File: src/rtl/piso_serializer_m.sv
// LSB-first parallel-in/serial-out serializer with valid/ready load handshake.
// Optional even-parity trailer bit when PISO_PARITY_EN is defined.
module piso_serializer_m #(
  parameter int WIDTH = 8
) (
  input  logic             clk,
  input  logic             rst,
  input  logic [WIDTH-1:0] d,
  input  logic             load_valid,
  output logic             load_ready,
  output logic             ser_out,
  output logic             ser_valid,
  output logic             busy,
  output logic             done
);

  localparam int             CW   = (WIDTH > 1) ? $clog2(WIDTH) : 1;
  localparam logic [CW-1:0]  LAST = CW'(WIDTH - 1);

  generate
    if (WIDTH < 2) begin : g_bad_width
      $error("piso_serializer_m: WIDTH must be >= 2");
    end
  endgenerate

`ifdef PISO_PARITY_EN
  typedef enum logic [1:0] {IDLE, SHIFT, PARITY} state_t;
`else
  typedef enum logic {IDLE, SHIFT} state_t;
`endif

  state_t           state, state_nxt;
  logic [WIDTH-1:0] sreg;
  logic [CW-1:0]    cnt;
  logic             accept;
`ifdef PISO_PARITY_EN
  logic             par;
`endif

  always_ff @(posedge clk) begin
    if (rst) state <= IDLE;
    else     state <= state_nxt;
  end

  // Outputs depend only on state and registers; load_valid only steers next state.
  always_comb begin
    state_nxt  = state;
    load_ready = 1'b0;
    ser_valid  = 1'b0;
    ser_out    = 1'b0;
    busy       = 1'b0;
    done       = 1'b0;
    case (state)
      IDLE: begin
        load_ready = 1'b1;
        if (load_valid) state_nxt = SHIFT;
      end
      SHIFT: begin
        ser_valid = 1'b1;
        busy      = 1'b1;
        ser_out   = sreg[0];
        if (cnt == LAST) begin
`ifdef PISO_PARITY_EN
          state_nxt = PARITY;
`else
          done       = 1'b1;
          load_ready = 1'b1;
          state_nxt  = load_valid ? SHIFT : IDLE;
`endif
        end
      end
`ifdef PISO_PARITY_EN
      PARITY: begin
        ser_valid  = 1'b1;
        busy       = 1'b1;
        ser_out    = par;
        done       = 1'b1;
        load_ready = 1'b1;
        state_nxt  = load_valid ? SHIFT : IDLE;
      end
`endif
      default: state_nxt = IDLE;
    endcase
    accept = load_valid & load_ready;
  end

  // Reset wins over a same-edge accept; a fresh accept overrides the shift.
  always_ff @(posedge clk) begin
    if (rst) begin
      sreg <= '0;
      cnt  <= '0;
`ifdef PISO_PARITY_EN
      par  <= 1'b0;
`endif
    end else if (accept) begin
      sreg <= d;
      cnt  <= '0;
`ifdef PISO_PARITY_EN
      par  <= ^d;
`endif
    end else if (state == SHIFT) begin
      sreg <= sreg >> 1;
      if (cnt != LAST) cnt <= cnt + 1'b1;
    end
  end

endmodule

File: config.mk
export PLATFORM = ihp-sg13g2
export DESIGN_NAME = piso_serializer_m
export DESIGN_NICKNAME = d
export VERILOG_FILES = /design/src/rtl/piso_serializer_m.sv
export SDC_FILE = /design/constraint.sdc
export NUM_CORES = 1
export LEC_CHECK = 0
export BUFFER_PORTS_ARGS = -buffer_cell sg13g2_buf_2
export CAP_MARGIN = 10
export CORE_AREA = 22 22 85 88
export DETAILED_ROUTE_END_ITERATION = 16
export DIE_AREA = 0 0 107 110
export HOLD_SLACK_MARGIN = 0.02
export PLACE_DENSITY = 0.62
export SYNTH_ARGS = -nofsm -noshare
export SYNTH_HDL_FRONTEND = slang
export SYNTH_SLANG_ARGS = --single-unit
File: constraint.sdc
create_clock -name clk -period 0.8 [get_ports clk]
set_input_delay 0.12 -clock clk [delete_from_list [all_inputs] [get_ports clk]]
set_output_delay 0.12 -clock clk [all_outputs]
set_load 0.01 [all_outputs]
Yosys cells after proc, flatten, opt, wreduce, memory -nomap -nowiden
Cells that the tools add are included.
{"block": "classes", "addsub": 1, "eq_ne": 2, "mux": 10, "bitwise_logic": 2, "reduce_logical": 3}
{"op": "8-bit 2-to-1 mux", "n": 2}
{"op": "1-bit 2-to-1 mux", "n": 6}
{"op": "1-bit case mux with 2 select lines", "n": 2}
{"op": "3-bit by 1-bit adder with 3-bit output, second input constant", "n": 1}
{"op": "3-bit equality test, second input constant", "n": 1}
{"op": "3-bit != test, second input constant", "n": 1}
{"op": "2-bit AND reduction", "n": 1}
{"op": "2-bit nonzero test", "n": 1}
{"op": "2-bit OR reduction", "n": 1}
{"op": "1-bit bitwise AND", "n": 1}
{"op": "1-bit inverter", "n": 1}
{"block": "totals", "register_bits": 12, "input_bits": 11, "output_inout_bits": 5, "word_cells": 21}

Longest topological paths before layout
Gate-level depths: netlist of the first run.
{"block": "depth", "ltp_word": 5, "mapped_depth": 4, "depth_no_buf": 3}

Worst setup path after synthesis of the first run
OpenSTA, ideal clock, no wires.
{"block": "synth_timing", "path_kind": "register to register", "start": "register state", "end": "register state", "setup_ps": 124, "arrival_time_ps": 615, "t_required_ps": 676, "path_slack_ps": 61, "stages_incl_launch_ff": 5, "n_path_buf": 2, "synth_period_minus_slack_ps": 739, "path_cell_list": "dfrbpq_1 -> buf_4 -> buf_2 -> nand2b_1 -> a21oi_1"}
{"block": "synth_via", "elab_chain_cells": 2}
{"element": "from (decl)", "line_no": "32", "source": "state_t state, state_nxt;"}
{"element": "from (signal assigned)", "line_no": "42", "source": "else state <= state_nxt;"}
{"element": "1-bit inverter"}
{"element": "1-bit case mux with 2 select lines *", "line_no": "53", "source": "case (state)"}
Mark *: on every way between the ends. The rest lies on a longest branch, timed or not.
A chain may end at the register's enable or synchronous reset.

Worst setup path in the final report of the first run
{"block": "layout_timing", "start": "register cnt[2]", "end": "output done"}
{"block": "layout_via", "elab_chain_cells": 3}
{"element": "from (decl)", "line_no": "34", "source": "logic [CW-1:0] cnt;"}
{"element": "from (signal assigned)", "line_no": "103", "source": "if (cnt != LAST) cnt <= cnt + 1'b1;"}
{"element": "3-bit equality test", "line_no": "62", "source": "if (cnt == LAST) begin"}
{"element": "1-bit 2-to-1 mux", "line_no": "62"}
{"element": "1-bit 2-to-1 mux", "line_no": "53"}
{"element": "to (decl)", "line_no": "14", "source": "output logic done"}
No other way between the ends.

==> qor.csv, run 1 <==
stage;metric;value;unit
outcome;status;finished with violations;
outcome;failing checks;setup timing;
pwr;Power Density;675;mW/mm2
worst_setup_path;flop2flop setup slack;-0.07;ns
worst_setup_path;Critical Path RT;0.68;ns
placed_design;Placement Cell Area;0.00166;mm2
final_layout;nets@finish;153;
timing;Final setup viols;8;
worst_setup_path;worst path cell trace;and3_1, buf_2, and2_1, buf_2;
detailed_routing;vias post-DR;793;
global_routing;initial antenna violation count;0;
logic_synthesis;sequential element share of the synthesized area;0.427;
cts;CTS root buf;buf_2;
logic_synthesis;top post-synthesis cells by area;dfrbpq_1 (43%), mux2_1 (9.2%), nor2_1 (8.4%);
detailed_routing;drt drc;0;
timing;Fin. Hold Viols;0;
floorplanning;I/O pin total;16;
cts;Max clock buf depth;2;
timing;worst-margin pin slew;0.163;ns
detailed_routing;Avg WL per Cell;22.0;um
timing;Final Skew;0.00144;ns
floorplanning;row count;17;
worst_setup_path;crit-path max cell delay;0.21;ns
cts;Clock Latency Late Sink;0.17;ns
worst_setup_path;Worst Path Buf+Inv;2;
logic_synthesis;dominant cell type by area after synthesis;dfrbpq_1;
cts;TritonCTS Buffers;3;
min_path;hold crit path type;input pin to flip-flop;
timing;fin crit period;0.879;ns
cts;Hold Buf Count CTS;0;
min_path;Hold Startpoint;d[3];
global_routing;largest net degree at the start of global routing;9;
pwr;Logic pwr share;0.156;
worst_setup_path;Critical R2R Launch;cnt[2]$_SDFFE_PP0P_;
worst_setup_path;Worst setup EP type;primary output;
flow_run;max-cap violations;0;
timing;max-fanout violation count;0;
floorplanning;Core ar.;0.00404;mm2
timing;f_max;1.14;GHz
worst_setup_path;stages on the worst setup path;4;
logic_synthesis;#FFs+latches synth;12;
pwr;Reg power frac;0.685;
worst_setup_path;crit path to;done;
worst_setup_path;Worst setup SP type;flip-flop;
timing;part of the cycle the worst path needs;1.10;
worst_setup_path;Setup CP Type;flip-flop to primary output;
cts;H-tree depth;1;
placed_design;GP Congestion;0.457;
cts;Clock Pin Slew Worst Setup and Hold Paths;0.07;ns
timing;Max Slew Vio Count;0;
global_routing;first-pass GRT wire length;4750;um
logic_synthesis;mean post-synth cell area;15.5;um2
timing;Slew headroom;0.935;
cts;clock sinks;12;
worst_setup_path;slowest CP cell;dfrbpq_2;
worst_setup_path;critical path's top delay family;simple AND/OR/NAND/NOR gates;
global_routing;GR Util All Layers;0.0359;
floorplanning;Die Width;107;um
pwr;clock group share of total power;0.159;
timing;RSZ-0062 raised after global routing;yes;
detailed_routing;DRT iter0 DRCs;72;
global_routing;vias in the first global route;774;
logic_synthesis;yosys warns;1;
final_layout;area delta synth->final;36.9;%
pwr;P_sw;0.243;mW
logic_synthesis;Post-Syn Area;0.00138;mm2
logic_synthesis;Mapped Cells;89;
global_routing;global route overflow;0;
placed_design;PortBufs;15;
worst_setup_path;R2R cell count;6;
worst_setup_path;Worst Path Max Fanout;2;
logic_synthesis;share of the synthesized area in the top cell type;0.427;
detailed_routing;Detailed Route WL;3090;um
timing;PnR worst setup slack;-0.0789;ns
final_layout;post-route cell area;0.00188;mm2
pwr;Final Total Pwr;1.27;mW
pwr;P_int;1.03;mW
pwr;maximum vdd drop;8270;uV
floorplanning;Initial Util;0.340;
worst_setup_path;Critical path origin;cnt[2]$_SDFFE_PP0P_;
detailed_routing;first drt pass iteration count;4;
logic_synthesis;Distinct cells, synth;23;
pwr;sw frac;0.191;
final_layout;share of cells above drive strength 1;0.314;
placed_design;dpl hpwl;2170;um
worst_setup_path;critical path data arrival time;0.76;ns
pwr;Pleak;142;nW
worst_setup_path;Reg-to-Reg End;sreg[2]$_SDFFE_PP0P_;
timing;total negative slack;-0.318;ns
floorplanning;Tapcells;0;
detailed_routing;DR vias/cell;5.66;
worst_setup_path;CP dominant cell by count;buf_2;
floorplanning;Die Y;110;um
floorplanning;die area;0.0118;mm2
detailed_routing;Routed Antenna Nets;0;
cts;TritonCTS clock tree;done;
final_layout;antenna cells;0;
[cells in the final DEF, fill, tap and decap left out, drive strengths merged]
cell / n
a21oi: 3
a22oi: 2
and2: 4
and3: 1
buf: 45
dfrbpq: 12
inv: 3
mux2: 9
nand2: 3
nand2b: 4
nand4: 1
nor2: 16
nor2b: 2
nor3: 7
nor4: 7
o21ai: 8
tiehi: 12
xor2: 1
[cell families after synthesis]
logic type / share of synthesized area
compound gates: 0.0883
xor+xnor: 0.0106
buf+inv: 0.0581
flops: 0.427
mux: 0.121
other cells: 0.00528
simple gates: 0.289
[power by group through the flow]
stage	Combinational, mW	Clock (mW)	Sequential (mW)
floorplan	0.113	0	0.880
global placement	0.164	0	0.886
detailed placement	0.166	0	0.887
CTS	0.180	0.209	0.869
global route	0.218	0.234	0.871
finish	0.199	0.202	0.871
[Yosys cell counts]
library cell and n:
a21oi_1 3, a22oi_1 2, and2_1 4, and3_1 1
buf_1 1, buf_2 2, buf_4 1, buf_8 1
dfrbpq_1 12, inv_1 3, mux2_1 7, mux2_2 2
nand2_1 3, nand2b_1 3, nand2b_2 1, nand4_1 1
nor2_1 16, nor2b_1 2, nor3_1 7, nor4_1 7
o21ai_1 8, tiehi 1, xor2_1 1
[state kept, by name, indices dropped and copies added, names as in the netlist]
signal  cells
cnt         3
state       1
sreg        8
[routing by layer]
| layer | global-route usage | vias up | wire (um) |
|---|---|---|---|
| Metal4 | 0 | 0 | 122 |
| Metal2 | 0.0993 | 354 | 1810 |
| Metal3 | 0.0500 | 28 | 1150 |
| Metal5 | 0 | - | 0 |
| Metal1 | - | 411 | - |
[metrics by stage]
stage                     setup slack (ns)  utilization  hold slack, ns  cells
after floorplan                     0.0611            -           0.173    100
after global placement              0.0178        0.411           0.323    127
after detailed placement           -0.0204        0.411           0.324    127
after CTS                          -0.0801        0.440           0.136    139
after global routing                -0.147        0.466           0.134    140
final                              -0.0789        0.466           0.145    140
[worst min-delay path, stage by stage]
cell and delay (ns):
buf_2 0.06, nor2_1 0.06, nor4_1 0.04
[final cells by class]
type                    count  area [um2]
multi-input cells          68         766
inverters                   3        16.3
fillers                   261        2160
repair buffers             42         392
flip-flops and latches     12         595
clock buffers               3        27.2
tie cells                  12        87.1
[worst min-delay path by stage]
| stage | to | slack (ns) | depth (start not counted) |
|---|---|---|---|
| after floorplan | cnt[0]$_SDFFE_PP0P_ | 0.17 | 1 |
| after global placement | sreg[6]$_SDFFE_PP0P_ | 0.32 | 3 |
| after detailed placement | sreg[1]$_SDFFE_PP0P_ | 0.32 | 3 |
| after CTS | sreg[1]$_SDFFE_PP0P_ | 0.14 | 3 |
| after global routing | sreg[6]$_SDFFE_PP0P_ | 0.13 | 3 |
| final | sreg[3]$_SDFFE_PP0P_ | 0.15 | 3 |
[timing repair]
item / 4_1_cts / 5_1_grt
pin swaps: 1 / 6
resized for setup: 7 / 14
setup buffers: 10 / 1
endpoints found under the setup margin: 8 / 14
(Power assumes the default switching activity.)
==> run 2: changes to the inputs <==
Settings changed: GPL_TIMING_DRIVEN set to 0, SETUP_SLACK_MARGIN set to 0.02.
==> qor.csv, run 2 (synthesis results as in run 1) <==
stage;metric;value;unit
worst_setup_path;Worst setup EP type;primary output;
cts;TritonCTS clock tree;done;
worst_setup_path;critical path's top delay family;simple AND/OR/NAND/NOR gates;
worst_setup_path;critical path data arrival time;0.78;ns
global_routing;GR Util All Layers;0.0381;
worst_setup_path;worst path cell trace;and3_1, buf_8, nand2b_1, buf_2;
worst_setup_path;stages on the worst setup path;4;
placed_design;dpl hpwl;2140;um
pwr;Power Density;662;mW/mm2
final_layout;nets@finish;151;
placed_design;GP Congestion;0.464;
detailed_routing;first drt pass iteration count;4;
cts;clock sinks;12;
worst_setup_path;Critical path origin;cnt[0]$_SDFFE_PP0P_;
cts;Max clock buf depth;2;
worst_setup_path;Critical R2R Launch;cnt[0]$_SDFFE_PP0P_;
worst_setup_path;flop2flop setup slack;-0.08;ns
timing;worst-margin pin slew;0.192;ns
floorplanning;I/O pin total;16;
worst_setup_path;R2R cell count;6;
worst_setup_path;Critical Path RT;0.68;ns
cts;Clock Pin Slew Worst Setup and Hold Paths;0.07;ns
timing;Max Slew Vio Count;0;
final_layout;antenna cells;0;
global_routing;vias in the first global route;777;
worst_setup_path;Worst Path Buf+Inv;2;
timing;max-fanout violation count;0;
detailed_routing;Avg WL per Cell;22.9;um
detailed_routing;Routed Antenna Nets;0;
placed_design;Placed Cells;119;
final_layout;Biggest register;sreg;
floorplanning;row count;17;
min_path;hold crit path type;input pin to flip-flop;
worst_setup_path;Reg-to-Reg End;sreg[5]$_SDFFE_PP0P_;
final_layout;share of cells above drive strength 1;0.348;
final_layout;area delta synth->final;43.4;%
global_routing;initial antenna violation count;0;
detailed_routing;DR vias/cell;5.71;
final_layout;commonest cells after routing, fill and taps aside;buf_2 (25), nor2_1 (15), tiehi (12);
detailed_routing;WL Metal4;150;um
floorplanning;Die Width;107;um
timing;Final Skew;0.00216;ns
worst_setup_path;crit-path max cell delay;0.20;ns
min_path;Hold Startpoint;rst;
timing;f_max;1.11;GHz
pwr;Final Total Pwr;1.31;mW
worst_setup_path;slowest CP cell;dfrbpq_2;
outcome;failing checks;setup timing;
detailed_routing;DRT iter0 DRCs;60;
final_layout;max FFs per register;8;
detailed_routing;drt drc;0;
timing;Slew headroom;0.924;
floorplanning;die area;0.0118;mm2
floorplanning;Initial Util;0.340;
detailed_routing;Detailed Route WL;3160;um
final_layout;commonest non-fill, non-tap cell in the layout;buf_2;
placed_design;PortBufs;15;
global_routing;first-pass GRT wire length;4900;um
floorplanning;Core ar.;0.00404;mm2
detailed_routing;WL Metal3;1280;um
worst_setup_path;Worst Path Max Fanout;4;
global_routing;largest net degree at the start of global routing;9;
floorplanning;Die Y;110;um
timing;PnR worst setup slack;-0.0981;ns
pwr;Pleak;143;nW
cts;TritonCTS Buffers;3;
worst_setup_path;Worst setup SP type;flip-flop;
worst_setup_path;crit path to;load_ready;
cts;CTS root buf;buf_2;
timing;Fin. Hold Viols;0;
global_routing;global route overflow;0;
cts;H-tree depth;1;
timing;part of the cycle the worst path needs;1.12;
detailed_routing;WL Metal2;1730;um
flow_run;max-cap violations;0;
timing;Final setup viols;11;
worst_setup_path;Setup CP Type;flip-flop to primary output;
outcome;status;finished with violations;
final_layout;fin cells;138;
floorplanning;Tapcells;0;
pwr;maximum vdd drop;4560;uV
cts;Clock Latency Late Sink;0.17;ns
timing;fin crit period;0.898;ns
timing;RSZ-0062 raised after global routing;yes;
final_layout;biggest regs;sreg: 8 flops, cnt: 3 flops, state: 1 flops;
detailed_routing;vias post-DR;788;
run 2: changes by cell type in the layout (fill, tap and decap cells not counted), sizes merged:
cell,change
buf,-2
run 2: worst min path at each step:
stage / slack (ns) / depth (start not counted) / to
after global routing: 0.11 / 2 / state$_SDFF_PP0_
after CTS: 0.10 / 2 / state$_SDFF_PP0_
after floorplan: 0.17 / 1 / cnt[0]$_SDFFE_PP0P_
after global placement: 0.29 / 2 / state$_SDFF_PP0_
after detailed placement: 0.29 / 2 / state$_SDFF_PP0_
final: 0.12 / 2 / state$_SDFF_PP0_
run 2: stage by stage:
step                instance area (um2)  hold slack (ns)  setup WS (ns)  TNS, ns   util
CTS                                1890            0.101         -0.139   -0.811  0.469
finish                             1970            0.121        -0.0981   -0.676  0.488
floorplan                          1460            0.173         0.0611        0      -
global route                       1970            0.106         -0.164    -1.41  0.488
detailed placement                 1620            0.292         -0.227    -2.00  0.401
global placement                   1590            0.289         -0.115   -0.752  0.394
run 2: worst register-to-register path, stage by stage, from the launching register on:
cell and delay [ns]:
dfrbpq_2 0.20, and3_1 0.15, buf_8 0.09, buf_1 0.08, buf_8 0.08, nor3_1 0.03, nor4_1 0.10
run 2: timing repair:
| action | CTS | global route |
|---|---|---|
| gates cloned | 0 | 0 |
| hold buffers | 0 | 0 |
| setup buffers | 14 | 3 |
| gates resized for setup | 19 | 11 |
| pin swaps | 4 | 3 |
| hold endpoints to repair | 0 | 0 |
| setup endpoints to repair | 14 | 15 |
run 2: cell type report:
type	count	area, um2
Tie cell	12	87.1
Timing Repair Buffer	36	396
Fill cell	239	2070
Buffer	4	99.8
Inverter	3	18.1
Multi-Input combinational cell	68	749
Clock buffer	3	27.2
Sequential cell	12	595
run 2: layer usage:
metal,global-route usage,up-vias,share of wire
Metal1,-,404,-
Metal2,0.104,360,0.55
Metal3,0.0538,24,0.41
Metal4,0,0,0.048
Metal5,0,-,0
run 2: report_power, final:
part | total [mW] | switching (mW) | internal [mW]
clock network | 0.194 | 0.119 | 0.0752
registers | 0.871 | 0.0179 | 0.854
logic | 0.241 | 0.106 | 0.135
total | 1.31 | 0.242 | 1.06
